`src/rtl/pixels_lost_ctrl_if.sv`:
```
// Request/result handshake bundle between a requester/consumer and pixels_lost_ctrl.
// The master side offers corner sets and takes results; the slave side is the controller.
interface pixels_lost_ctrl_if;
  logic        req_valid;
  logic        req_ready;
  logic [75:0] req_corners;
  logic        res_valid;
  logic        res_ready;
  logic [6:0]  res_percent;
  logic        res_over;

  modport master (
    output req_valid, req_corners, res_ready,
    input  req_ready, res_valid, res_percent, res_over
  );

  modport slave (
    input  req_valid, req_corners, res_ready,
    output req_ready, res_valid, res_percent, res_over
  );
endinterface

```
`src/rtl/pixels_lost_ctrl.sv`:
```
// Sequences one corner set at a time through the pixels_lost datapath, captures the
// clamped percentage after LATENCY edges and tracks the best (lowest) result seen.
module pixels_lost_ctrl #(
  parameter int LATENCY = 4,
  parameter int THRESH  = 50
) (
  input  logic                     clock,
  input  logic                     reset_n,
  pixels_lost_ctrl_if.slave        bus,
  output logic [75:0]              pl_corners,
  input  logic [6:0]               pl_percent,
  input  logic                     clear_best,
  output logic                     best_valid,
  output logic [6:0]               best_percent,
  output logic [75:0]              best_corners
);

  typedef enum logic [1:0] {IDLE, SETTLE, RESULT} state_t;

  localparam logic [3:0] CNT_INIT = 4'(LATENCY - 1);
  localparam logic [6:0] THRESH_V = 7'(THRESH);
  localparam logic [6:0] PCT_MAX  = 7'd100;
  localparam logic [6:0] BEST_RST = 7'd127;

  state_t      state;
  state_t      state_nxt;
  logic [3:0]  cnt;
  logic        accept;
  logic        capture;
  logic [6:0]  clamped;
  logic        take_best;

  // NOTE: sequential state uses non-blocking assignments so every register samples
  // pre-edge values regardless of the order the processes are evaluated in.
  always_ff @(posedge clock or negedge reset_n) begin
    if (!reset_n) state <= IDLE;
    else          state <= state_nxt;
  end

  // NOTE: every output of this block gets a default first, so no path can leave a
  // signal unassigned and infer a latch.
  always_comb begin
    state_nxt = state;
    accept    = 1'b0;
    capture   = 1'b0;
    case (state)
      IDLE: begin
        if (bus.req_valid) begin
          accept    = 1'b1;
          state_nxt = SETTLE;
        end
      end
      SETTLE: begin
        if (cnt == 4'd0) begin
          capture   = 1'b1;
          state_nxt = RESULT;
        end
      end
      RESULT: begin
        if (bus.res_ready) state_nxt = IDLE;
      end
      default: state_nxt = IDLE;
    endcase
  end

  assign bus.req_ready = (state == IDLE);
  assign bus.res_valid = (state == RESULT);

  assign clamped = (pl_percent > PCT_MAX) ? PCT_MAX : pl_percent;

  // A coincident clear wipes the old best first, so the capture always wins then.
  assign take_best = clear_best || !best_valid || (clamped < best_percent);

  always_ff @(posedge clock or negedge reset_n) begin
    if (!reset_n) begin
      cnt             <= 4'd0;
      pl_corners      <= '0;
      bus.res_percent <= 7'd0;
      bus.res_over    <= 1'b0;
    end else begin
      if (accept) begin
        cnt        <= CNT_INIT;
        pl_corners <= bus.req_corners;
      end else if (state == SETTLE && cnt != 4'd0) begin
        cnt <= cnt - 4'd1;
      end
      if (capture) begin
        bus.res_percent <= clamped;
        bus.res_over    <= (clamped > THRESH_V);
      end
    end
  end

  always_ff @(posedge clock or negedge reset_n) begin
    if (!reset_n) begin
      best_valid   <= 1'b0;
      best_percent <= BEST_RST;
      best_corners <= '0;
    end else if (capture && take_best) begin
      best_valid   <= 1'b1;
      best_percent <= clamped;
      best_corners <= pl_corners;
    end else if (clear_best) begin
      best_valid   <= 1'b0;
      best_percent <= BEST_RST;
      best_corners <= '0;
    end
  end

endmodule

```
`src/flat_wrapper.sv`:
```
// flat-port wrapper written by rule: the top's interface ports become plain ports
module pixels_lost_ctrl_flat 
#(
  parameter int LATENCY = 4,
  parameter int THRESH  = 50
)
  (clock, reset_n, pl_corners, pl_percent, clear_best, best_valid, best_percent, best_corners, bus_req_valid, bus_req_corners, bus_res_ready, bus_req_ready, bus_res_valid, bus_res_percent, bus_res_over);
  pixels_lost_ctrl_if bus_i ();
  input  logic clock;
  input  logic reset_n;
  output logic [75:0] pl_corners;
  input  logic [6:0] pl_percent;
  input  logic clear_best;
  output logic best_valid;
  output logic [6:0] best_percent;
  output logic [75:0] best_corners;
  input wire logic [$bits(bus_i.req_valid)-1:0] bus_req_valid;
  input wire logic [$bits(bus_i.req_corners)-1:0] bus_req_corners;
  input wire logic [$bits(bus_i.res_ready)-1:0] bus_res_ready;
  output wire logic [$bits(bus_i.req_ready)-1:0] bus_req_ready;
  output wire logic [$bits(bus_i.res_valid)-1:0] bus_res_valid;
  output wire logic [$bits(bus_i.res_percent)-1:0] bus_res_percent;
  output wire logic [$bits(bus_i.res_over)-1:0] bus_res_over;
  assign bus_i.req_valid = bus_req_valid;
  assign bus_i.req_corners = bus_req_corners;
  assign bus_i.res_ready = bus_res_ready;
  assign bus_req_ready = bus_i.req_ready;
  assign bus_res_valid = bus_i.res_valid;
  assign bus_res_percent = bus_i.res_percent;
  assign bus_res_over = bus_i.res_over;
  pixels_lost_ctrl #(.LATENCY(LATENCY), .THRESH(THRESH)) u_core (.clock(clock), .reset_n(reset_n), .bus(bus_i), .pl_corners(pl_corners), .pl_percent(pl_percent), .clear_best(clear_best), .best_valid(best_valid), .best_percent(best_percent), .best_corners(best_corners));
endmodule
```
`config.mk`:
```
export PLATFORM = asap7
export DESIGN_NAME = pixels_lost_ctrl_flat
export DESIGN_NICKNAME = d
export VERILOG_FILES = /design/src/rtl/pixels_lost_ctrl_if.sv /design/src/rtl/pixels_lost_ctrl.sv /design/src/flat_wrapper.sv
export SDC_FILE = /design/constraint.sdc
export NUM_CORES = 1
export LEC_CHECK = 0
export ABC_AREA = 1
export BUFFER_PORTS_ARGS = -buffer_cell BUFx2_ASAP7_75t_R
export CORE_MARGIN = 1.5
export CORE_UTILIZATION = 58
export CORNER = TC
export CTS_CLUSTER_SIZE = 20
export DETAILED_ROUTE_END_ITERATION = 7
export PLACE_DENSITY = 0.95
export SYNTH_ARGS = -nofsm -noshare
export SYNTH_HDL_FRONTEND = slang
export SYNTH_SLANG_ARGS = --single-unit
```
`constraint.sdc`:
```
# times in ps, capacitances in fF
create_clock -name clock -period 940 [get_ports clock]
set_input_delay 141 -clock clock [delete_from_list [all_inputs] [get_ports clock]]
set_output_delay 141 -clock clock [all_outputs]
set_load 1 [all_outputs]
```
Word level (Yosys, flattened, before mapping)
Cells that the tools add are included.
W data, S select, Z words.
- register bits after elaboration: 174
- latch bits: 0
- memory bits (writable): 0
- memory bits (read-only): 0
- input port bits: 88
- output and inout port bits: 170
- word-level logic and storage cells: 45
- memories kept: 0
- add/sub/neg operators: 1
- multipliers: 0
- divide/modulo/power cells: 0
- $lt $le $gt $ge: 3
- equal/unequal tests: 5
- shifts and indexed selects: 0
- muxes and demuxes: 17
- bitwise logic cells: 0
- reductions and logical operators: 11
- operators by type and width (cell ; count):
    $mux W76 ; 2
    $mux W7 ; 3
    $mux W4 ; 2
    $gt A7 B6 Y1 const B ; 1
    $gt A7 B7 Y1 const B ; 1
    $lt A7 B7 Y1 ; 1
    $mux W1 ; 6
    $mux W2 ; 3
    $pmux W2 S3 ; 1
    $logic_not A4 Y1 ; 1
    $ne A2 B2 Y1 const B ; 2
    $reduce_bool A2 Y1 ; 2
    $reduce_bool A4 Y1 ; 1
    $sub A4 B1 Y4 const B ; 1
    $reduce_and A3 Y1 ; 1
    $eq A2 B1 Y1 const B ; 1
    $eq A2 B2 Y1 const B ; 1
    $logic_and A1 B1 Y1 ; 2
    $logic_not A2 Y1 ; 1
    $logic_or A1 B1 Y1 ; 2
    $ne A2 B1 Y1 const B ; 1
    $logic_not A1 Y1 ; 1

Longest topological paths before layout
Gate-level depths: netlist (run 1).
- depth in word-level cells: 6
- depth in mapped cells: 13
- mapped depth without buffers: 10

Worst setup path after synthesis (run 1)
OpenSTA, ideal clock, no wires.
- path type: input to register
- start: input port pl_percent[6]
- end: register u_core.best_corners[0]
- setup time: 26.9 ps
- arrival time: 411.8 ps
- data required time: 913.1 ps
- slack: 501.3 ps
- stages: 13
- path buffers: 3
- path through: BUFx3 NAND2x2 OAI21x1 NAND2x1 OAI21x1 INVx1 NAND2x1 AOI21x1 OAI21x1 NAND2x2 BUFx6f BUFx6f OAI21x1
- word-level cells in the longest chain between the ends: 6
- elaborated cells between the ends (all ways): 7
- those cells by class: 2 x order compare; 2 x mux; 3 x reduce/logical
- RTL lines (item ; line ; source):
    start, declared ; flat_wrapper.sv:12 ; input logic [6:0] pl_percent;
    $gt A7 B7 Y1 ; pixels_lost_ctrl.sv:69 ; assign clamped = (pl_percent > PCT_MAX) ? PCT_MAX : pl_percent;
    $mux W7 (*) ; pixels_lost_ctrl.sv:69 ;
    $lt A7 B7 Y1 (*) ; pixels_lost_ctrl.sv:72 ; assign take_best = clear_best || !best_valid || (clamped < best_percent);
    $logic_or A1 B1 Y1 (*) ; pixels_lost_ctrl.sv:72 ;
    $logic_and A1 B1 Y1 (*) ; pixels_lost_ctrl.sv:99 ; end else if (capture && take_best) begin
    $mux W76 / $reduce_bool A2 Y1 (equally long branches) ; -- ;
    end signal, assigned ; pixels_lost_ctrl.sv:102 ; best_corners <= pl_corners;
    end, declared ; pixels_lost_ctrl.sv:15 ; output logic [75:0] best_corners
Every way passes the cells marked *; elsewhere a longest branch is shown, timed or not.
A chain may end at the register's enable or synchronous reset.

Worst setup path in the final report (run 1)
- start: input port pl_percent[5]
- end: register u_core.best_corners[6]
Same word-level chain as after synthesis.

==> run_results.csv, run 1 <==
group,metric,value,unit
outcome,run_status,"finished, final reports clean",
worst_setup_path,arrival,575,ps
worst_setup_path,critical-path-slowest-cell,"BUFx3_ASAP7_75t_R",
synth,synthTopCellsByCount,"189 x INVx1_ASAP7_75t_R, 174 x DFFASRHQNx1_ASAP7_75t_R, 94 x NOR2x1_ASAP7_75t_R",
grt,globalRouteTotalUtil,10.3,%
synth,synth.cell_area,116,sq um
synth,synthArstFlopShare,100,%
synth,synth_top_cells_by_area,"DFFASRHQNx1_ASAP7_75t_R 57%, OAI21x1_ASAP7_75t_R 8.4%, INVx1_ASAP7_75t_R 7.1%, NOR2x1_ASAP7_75t_R 7.1%, AO21x1_ASAP7_75t_R 6.5%",
timing,slew_headroom,10.6,%
floorplanning,core_area,199,sq um
timing,layout_min_cycle_time,521,ps
hold_path,worstHoldEndpoint,"u_core.best_corners[38]",
synth,ys_ff_latch,174,
worst_setup_path,r2r.worst_path.cells,7,
synth,yosys.cell_count.top_type,"INVx1_ASAP7_75t_R",
hold_path,timing.hold.worst.start,"u_core.best_corners[38]",
floorplanning,rows,52,
final_layout,antenna_cells,0,
timing,slew_violations,0,
worst_setup_path,worstPathMaxFanout,43,
worst_setup_path,crit_top_cell,"OAI21x1_ASAP7_75t_R",
flow_run,maxCapViolations,0,
synth,ys.flop_type,"DFFASRHQNx1_ASAP7_75t_R",
cts,worst_setup_hold_path_clk_slew,17,ps
worst_setup_path,startpoint_type,"input pin",
timing,setup-violations-final,0,
floorplanning,die_w,17.2,microns
timing,tightest_slew,286,ps
final_layout,n_fill_cell,945,
detailed_routing,drt_iter0_drc,203,
pwr,swShare,39.8,%
pwr,clockPowerShare,19.3,%
final_layout,layout-area-overhead-vs-synth,28.9,%
grt,via_count_of_the_first_global_routing_pass,7586,
hold_path,worstHoldPathCells,1,
detailed_routing,num_vias,8171,
detailed_routing,m4_length,407,microns
floorplanning,die-height,17.2,microns
detailed_routing,post-route-drc-count,0,
detailed_routing,m3WireLength,1150,microns
pwr,comb_power_share,41.5,%
detailed_routing,first_pass_iters,4,
detailed_routing,wirelength_m2,818,microns
pwr,p_leak,0.0998,uW
detailed_routing,antenna_left,0,
floorplanning,fp.dieArea,295,sq um
cts,clk_sinks,174,
worst_setup_path,critPathBufInv,3,
grt,grt_pass1_wl,3970,microns
timing,fin_tns_setup,0,ps
synth,synth_seq_area_share,56.7,%
grt,global_route_congestion_overflow_total,0,
worst_setup_path,cpLargestDelayFamily,"simple AND/OR/NAND/NOR gates",
detailed_routing,wl_per_cell,1.89,microns
cts,numCtsBuffers,17,
final_layout,final_stage_net_count,1303,
final_layout,final_layout_size_suffix_gt1_share,24.8,%
synth,syn_area_per_cell,0.145,sq um
worst_setup_path,crit_path_start,"pl_percent[5]",
hold_path,timing.hold.worst.class,"reg -> reg",
pwr,power_density,6470,nW/um^2
cts,post-cts-setup-buffer-count,0,
synth,synth_top_area_share,56.7,%
synth,synthesis.yosys.warnings,1,
timing,timing_hold_violations_final,0,
cts,clock-root-buffer,"BUFx4_ASAP7_75t_R",
pwr,ir_drop,2.43,mV
synth,yosys.area.top_type,"DFFASRHQNx1_ASAP7_75t_R",
timing,unrepaired_setup_endpoints_after_global_routing,"no",
pwr,p_seq_share,39.2,%
grt,maximum_number_of_pins_on_one_net_before_global_route_repair,122,
worst_setup_path,critical_path.reg2reg.startpoint,"u_core.cnt[0]",
cts,ctsHoldBuffers,0,
cts,cts_buffer_depth,2,
synth,synth.lib_cells_used.distinct,23,
timing,achievable-frequency,1920,MHz
worst_setup_path,slowest_stage_delay_cp,95,ps
detailed_routing,vias_per_cell,6.13,
pwr,design_power_total,970,uW
worst_setup_path,required,994,ps
floorplanning,number_of_ports_placed_on_the_die_boundary,258,
worst_setup_path,critical_path_class,"in -> reg",
placed_design,io_buffer_count,257,
worst_setup_path,critical_path.cell_chain,"BUFx2 -> NAND2x2 -> OAI21x1 -> NAND2x1 -> OAI21x1 -> INVx1 -> NAND2x1 -> AOI21x1 -> OAI21x1 -> NAND2x2 -> BUFx3 -> OAI21x1",
detailed_routing,wl,2510,microns
synth,post_synth_inst_count,800,
placed_design,dp_hpwl,1950,microns
pwr,switchingPower,386,uW
worst_setup_path,worstReg2RegEnd,"u_core.best_corners[6]",
cts,clock_latency_late_sink,86,ps
worst_setup_path,cp_endpoint_kind,"flop",
pwr,internal_power,584,uW
placed_design,gp_congestion,0.571,
worst_setup_path,reg2reg_slack,438,ps
floorplanning,initial_core_utilization,58.6,%
cts,cts_htree_levels,4,
cts,postCtsResizedCells,0,
cts,tritoncts,"done",
timing,timing.clock.skew,6.71,ps
timing,fin_crit_sh,55.4,%
## stage by stage
stage               setup WS, ps  cell area (sq um)  utilization [%]  hold slack, ps  std cells
finish                       419                150             75.5            56.1       1332
global route                 405                150             75.5            57.1       1332
CTS                          426                150             75.5            56.3       1332
detailed placement           342                143             72.0            56.6       1300
global placement             345                143             72.0            56.4       1300
floorplan                    501                124                -            54.8        973
## cell families (layout without fill, tap and decap cells)
logic type	after synthesis	after routing	synth area share, %
AOI/OAI and AO/OA	187	187	16.7
and+or+nand+nor	206	206	16.1
DFF	174	174	56.7
adders and majority gates	1	1	0.113
xor gates and xnor gates	3	3	0.413
other	1	174	0.0376
buffers and inverters	228	483	9.96
## power by group through the flow
stage | Combinational, uW | Sequential (uW) | Clock, uW
finish | 403 | 380 | 187
detailed placement | 404 | 385 | 0
global route | 426 | 386 | 195
global placement | 398 | 382 | 0
CTS | 406 | 381 | 188
floorplan | 276 | 377 | 0
## worst max-delay path by stage
stage	depth (start not counted)	slack, ps	to
final	12	419	u_core.best_corners[6]
after global routing	12	405	u_core.best_corners[58]
after CTS	12	426	u_core.best_corners[64]
after detailed placement	12	342	u_core.best_corners[58]
after global placement	12	345	u_core.best_corners[57]
after floorplan	13	501	u_core.best_corners[0]
## sequential cells by signal, summed over array words and instances, names as in the netlist
register	count
u_core.best_percent	7
u_core.pl_corners	76
u_core.best_valid	1
u_core.cnt	4
u_core.bus.res_over	1
u_core.best_corners	76
u_core.bus.res_percent	7
u_core.state	2
## cell usage in the layout (no fill, tap or decap), drive strengths merged
cell type	count
AND2	4
AND3	12
AO21	86
AOI21	13
AOI211	2
AOI22	1
BUF	280
CKINVDC	8
DFFASRHQN	174
INV	195
MAJ	1
NAND2	86
NAND3	4
NOR2	94
NOR3	4
OA211	1
OAI21	84
OR3	2
TIEHI	174
XNOR2	2
XOR2	1
## routing by layer
layer	vias to the layer above	share of wire, %	track usage, %
M3	654	46	19.2
M6	0	0	0
M2	4318	33	22.8
M1	3052	-	-
M5	0	5.5	3.68
M4	147	16	5.63
M7	-	0	0
## cell type report
cell class              instances  area (sq um)  share of cell area [%]
flip-flops and latches        174          66.0                    44.0
repair buffers                262          19.4                    12.9
clock buffers                  18          3.57                    2.38
tie cells                     174          7.61                    5.07
multi-input cells             397          38.8                    25.9
inverters                     189          8.27                    5.51
clock inverters                14          3.37                    2.25
well taps                     104          3.03                    2.02
(Power assumes the default switching activity.)
==> run 2, diff against run 1 <==
Settings changed: CORE_UTILIZATION 58 to 48, PLACE_DENSITY 0.95 to 0.89.
Clock period 940 ps to 450 ps, I/O delays scaled along.
==> run 2 against run 1 <==
Compared with the run above: power is 110% higher; global-route usage is 1.3 points lower; sequential power rose by 110%; critical path depth down 4; hold slack got worse by 56 ps; highest routed layer unchanged; cell count is 6.4% higher; count of clock-buffer cells in the layout unchanged; sequential share of layout area is 1.7 points lower; register-to-register slack worse by 380 ps; non-clock buffer count increased by 75; design area increased by 3.9%; worst setup slack worse by 360 ps.
==> run_results.csv, run 2 (synthesized netlist as in run 1, its figures left out) <==
group,metric,value,unit
detailed_routing,post-route-drc-count,0,
flow_run,maxCapViolations,0,
pwr,ir_drop,7.77,mV
worst_setup_path,arrival,451,ps
final_layout,mostFrequentLayoutCell,"BUFx2_ASAP7_75t_R",
floorplanning,number_of_ports_placed_on_the_die_boundary,258,
cts,clock_latency_late_sink,85,ps
floorplanning,core_area,239,sq um
cts,numCtsBuffers,17,
detailed_routing,wl_per_cell,1.93,microns
timing,fin_crit_sh,86.6,%
floorplanning,die_w,18.6,microns
pwr,power_density,13200,nW/um^2
grt,via_count_of_the_first_global_routing_pass,7669,
worst_setup_path,startpoint_type,"flop",
final_layout,antenna_cells,0,
worst_setup_path,worstPathMaxFanout,48,
grt,maximum_number_of_pins_on_one_net_before_global_route_repair,132,
grt,global_route_congestion_overflow_total,0,
detailed_routing,num_vias,8633,
detailed_routing,drt_iter0_drc,269,
outcome,run_status,"finished, final reports clean",
worst_setup_path,cp_endpoint_kind,"flop",
hold_path,timing.hold.worst.class,"in -> async",
cts,tritoncts,"done",
timing,timing_hold_violations_final,0,
detailed_routing,antenna_left,0,
timing,timing.clock.skew,7.06,ps
pwr,p_leak,0.107,uW
final_layout,final_layout_size_suffix_gt1_share,29.2,%
timing,slew_headroom,16.9,%
cts,clk_sinks,174,
final_layout,layout-area-overhead-vs-synth,33.9,%
timing,setup-violations-final,0,
floorplanning,rows,57,
grt,globalRouteTotalUtil,9.08,%
final_layout,most_frequent_cells_in_the_layout,"322 x BUFx2_ASAP7_75t_R, 189 x INVx1_ASAP7_75t_R, 174 x DFFASRHQNx1_ASAP7_75t_R, 174 x TIEHIx1_ASAP7_75t_R, 94 x NOR2x1_ASAP7_75t_R",
detailed_routing,wl,2730,microns
grt,grt_pass1_wl,4070,microns
timing,unrepaired_setup_endpoints_after_global_routing,"no",
final_layout,largest_registers,"u_core.best_corners x76, u_core.pl_corners x76",
cts,clock-root-buffer,"BUFx4_ASAP7_75t_R",
worst_setup_path,critical_path_class,"reg -> reg",
timing,slew_violations,0,
timing,tightest_slew,266,ps
placed_design,dp_hpwl,2010,microns
floorplanning,initial_core_utilization,48.6,%
timing,fin_tns_setup,0,ps
placed_design,io_buffer_count,257,
worst_setup_path,required,512,ps
detailed_routing,first_pass_iters,4,
cts,cts_htree_levels,4,
timing,achievable-frequency,2570,MHz
detailed_routing,vias_per_cell,6.09,
cts,cts_buffer_depth,2,
placed_design,gp_congestion,0.546,
cts,worst_setup_hold_path_clk_slew,20,ps
timing,holdWs,0.0130,ps
floorplanning,die-height,18.6,microns
floorplanning,fp.dieArea,345,sq um
timing,layout_min_cycle_time,390,ps
final_layout,final_stage_net_count,1378,
run 2: cell type report:
| cell class | count | area [sq um] |
|---|---|---|
| Fill cell | 1064 | 83.5 |
| Sequential cell | 174 | 66.0 |
| Multi-Input combinational cell | 397 | 38.8 |
| Timing Repair Buffer | 337 | 25.6 |
| Inverter | 189 | 8.27 |
| Tie cell | 174 | 7.61 |
| Clock buffer | 18 | 3.54 |
| Tap cell | 114 | 3.32 |
| Clock inverter | 14 | 2.71 |
run 2: layer usage:
| layer | up-vias | wire length, microns | global-route usage [%] |
|---|---|---|---|
| M1 | 3202 | - | - |
| M2 | 4575 | 896 | 20.4 |
| M3 | 717 | 1290 | 17.1 |
| M4 | 139 | 419 | 4.57 |
| M5 | 0 | 127 | 2.94 |
| M6 | 0 | 0 | 0 |
| M7 | - | 0 | 0 |
run 2: path summary, 6_finish.rpt:
path / from / end / slack (ps) / cells past startpoint
worst max-delay path: u_core.cnt[0] / u_core.best_corners[64] / 60 / 8
worst min-delay path: reset_n / u_core.best_corners[43] / 0.01 / 2
worst max register to register: u_core.cnt[0] / u_core.best_corners[64] / 60 / 8
worst min register to register: u_core.best_corners[17] / u_core.best_corners[17] / 56 / 1
max in group asynchronous: reset_n / u_core.best_corners[33] / 263 / 3
min in group clock: bus_req_corners[49] / u_core.pl_corners[49] / 5 / 2
run 2: report_power, final:
part	switching [uW]	leakage (uW)	internal, uW
clock	206	0.00755	187
sequential	139	0.0279	656
combinational	476	0.0715	395
run 2: worst max-delay path: stages, from the launching register on:
cell,delay [ps]
DFFASRHQNx1_ASAP7_75t_R,76
AND3x1_ASAP7_75t_R,39
AND3x1_ASAP7_75t_R,32
AND2x2_ASAP7_75t_R,28
INVx1_ASAP7_75t_R,35
AOI21x1_ASAP7_75t_R,40
BUFx10_ASAP7_75t_R,40
NAND2x1_ASAP7_75t_R,24
OAI21x1_ASAP7_75t_R,13
run 2: what timing repair did:
item | CTS | global route
hold buffers | 9 | 57
setup buffers | 0 | 0
endpoints found under the hold margin | 9 | 59
resized for setup | 0 | 0
setup endpoints to repair | 0 | 0
run 2: per-stage QoR:
step	setup WS (ps)	power (uW)	area (sq um)	std cells	util, %
floorplan	77.8	1360	124	973	-
global placement	67.1	1640	144	1318	60.3
detailed placement	61.0	1660	144	1318	60.3
CTS	81.9	2050	151	1359	63.2
global route	54.4	2140	156	1417	65.1
finish	60.4	2060	156	1417	65.1
==> run 3, diff against run 2 <==
Settings changed: REMOVE_ABC_BUFFERS from default to 1, SLEW_MARGIN from default to 20.
==> run 3 against run 2 <==
Compared with the run above: cell count increased by 0.78%; fmax increased by 3.5%; non-clock buffer count increased by 12; sequential cell count unchanged; clock skew decreased by 0.65 ps; combinational power increased by 0.6%; die area unchanged; clock power decreased by 4%; global-route usage increased by 0.099 points; count of clock-buffer cells in the layout increased by 2; sequential share of layout area decreased by 0.30 points; first-iteration DRC count decreased by 22%.
==> run_results.csv, run 3 (synthesized netlist as in run 1, its figures left out) <==
group,metric,value,unit
placed_design,io_buffer_count,257,
floorplanning,fp.dieArea,345,sq um
outcome,run_status,"finished, final reports clean",
worst_setup_path,slowest_stage_delay_cp,74,ps
worst_setup_path,cp_endpoint_kind,"flop",
final_layout,finish.utilization,65.6,%
pwr,ir_drop,4.00,mV
grt,via_count_of_the_first_global_routing_pass,7783,
worst_setup_path,critical_path_class,"reg -> reg",
worst_setup_path,startpoint_type,"flop",
detailed_routing,drt_iter0_drc,211,
timing,achievable-frequency,2660,MHz
final_layout,final_layout_size_suffix_gt1_share,29.8,%
placed_design,dp.cells,1319,
worst_setup_path,worstPathMaxFanout,41,
grt,global_route_congestion_overflow_total,0,
floorplanning,die-height,18.6,microns
worst_setup_path,required,513,ps
worst_setup_path,arrival,439,ps
placed_design,gp_congestion,0.583,
worst_setup_path,crit_top_cell,"AND3x1_ASAP7_75t_R",
timing,unrepaired_setup_endpoints_after_global_routing,"no",
final_layout,mostFrequentLayoutCell,"BUFx2_ASAP7_75t_R",
timing,slew_violations,0,
hold_path,timing.hold.worst.class,"in -> reg",
worst_setup_path,critical-path-slowest-cell,"DFFASRHQNx1_ASAP7_75t_R",
flow_run,maxCapViolations,0,
worst_setup_path,cpLargestDelayFamily,"simple AND/OR/NAND/NOR gates",
grt,maximum_number_of_pins_on_one_net_before_global_route_repair,104,
floorplanning,rows,57,
final_layout,layout-area-overhead-vs-synth,34.8,%
floorplanning,die_w,18.6,microns
detailed_routing,wl,2740,microns
floorplanning,initial_core_utilization,48.6,%
floorplanning,core_area,239,sq um
cts,clk_sinks,174,
final_layout,finish.cell_count_without_fillers,1428,
cts,clock_latency_late_sink,85,ps
detailed_routing,antenna_left,0,
floorplanning,number_of_ports_placed_on_the_die_boundary,258,
final_layout,final_stage_net_count,1390,
final_layout,largest_registers,"u_core.best_corners x76, u_core.pl_corners x76",
cts,cts_htree_levels,4,
timing,layout_min_cycle_time,376,ps
placed_design,dp_hpwl,2020,microns
grt,globalRouteTotalUtil,9.18,%
pwr,design_power_total,2050,uW
final_layout,n_fill_cell,1082,
pwr,p_leak,0.109,uW
pwr,power_density,13100,nW/um^2
grt,grt_pass1_wl,4120,microns
worst_setup_path,critical_path.cell_chain,"AND3x1 -> AND3x1 -> AND2x2 -> INVx1 -> AOI21x1 -> BUFx6f -> NAND2x1 -> OAI21x1",
timing,slew_headroom,54.0,%
cts,worst_setup_hold_path_clk_slew,18,ps
detailed_routing,num_vias,8654,
detailed_routing,first_pass_iters,4,
cts,post-cts-setup-buffer-count,0,
cts,cts_buffer_depth,2,
timing,fin_crit_sh,83.6,%
timing,timing_hold_violations_final,0,
final_layout,antenna_cells,0,
cts,tritoncts,"done",
final_layout,most_frequent_cells_in_the_layout,"332 x BUFx2_ASAP7_75t_R, 189 x INVx1_ASAP7_75t_R, 174 x DFFASRHQNx1_ASAP7_75t_R, 174 x TIEHIx1_ASAP7_75t_R, 94 x NOR2x1_ASAP7_75t_R",
timing,timing.clock.skew,6.41,ps
cts,numCtsBuffers,17,
timing,setup-violations-final,0,
detailed_routing,wl_per_cell,1.92,microns
detailed_routing,vias_per_cell,6.06,
cts,clock-root-buffer,"BUFx4_ASAP7_75t_R",
worst_setup_path,critPathBufInv,2,
detailed_routing,post-route-drc-count,0,
timing,tightest_slew,147,ps
[run 3: cell types whose count changed in the layout (fill, tap and decap cells not counted), sizes merged]
cell,previous run,this run
BUF,355,369
INV,198,196
CKINVDC,5,4
[run 3: area by class of cell]
cell class,count,area (sq um),share of cell area [%]
multi-input cells,397,38.8,24.7
tie cells,174,7.61,4.85
repair buffers,349,27.1,17.3
well taps,114,3.32,2.12
clock buffers,20,3.82,2.43
flip-flops and latches,174,66.0,42.0
clock inverters,11,2.03,1.29
inverters,189,8.27,5.27
[run 3: worst paths after layout]
| check | from | end | slack [ps] | depth (start not counted) |
|---|---|---|---|---|
| max | u_core.cnt[0] | u_core.best_corners[2] | 74 | 8 |
| min | bus_req_corners[60] | u_core.pl_corners[60] | 4 | 2 |
| max reg2reg | u_core.cnt[0] | u_core.best_corners[2] | 74 | 8 |
| min reg2reg | u_core.best_corners[66] | u_core.best_corners[66] | 56 | 1 |
| max in group asynchronous | reset_n | u_core.best_corners[37] | 303 | 5 |
| min in group asynchronous | reset_n | u_core.bus.res_percent[4] | 14 | 3 |
[run 3: metrics by stage]
stage	TNS (ps)	setup WS [ps]	hold slack, ps	cell area, sq um
final	0	73.7	4.36	157
after detailed placement	0	62.5	56.6	144
after global routing	0	62.9	0.266	157
after floorplan	-35551	-307	40.8	121
after CTS	0	87.8	0.0385	152
after global placement	0	68.8	56.3	144
[run 3: repair_timing]
item | in CTS | in global routing
gates resized for setup | 0 | 0
endpoints found under the setup margin | 0 | 0
hold buffers | 21 | 54
endpoints found under the hold margin | 21 | 73
[run 3: power breakdown]
| part | leakage, uW | total (uW) | switching (uW) | internal (uW) |
|---|---|---|---|---|
| clock network | 0.00718 | 379 | 189 | 191 |
| logic | 0.0734 | 876 | 479 | 397 |
| registers | 0.0279 | 795 | 138 | 656 |
| total | 0.109 | 2050 | 806 | 1240 |
[run 3: layer usage]
layer,wire length [microns],track usage (%),up-vias,part of all wire [%]
M4,353,3.84,160,13
M7,0,0,-,0
M1,-,-,3225,-
M3,1340,18.1,689,49
M2,895,20.1,4580,33
M5,150,3.20,0,5.5
M6,0,0,0,0
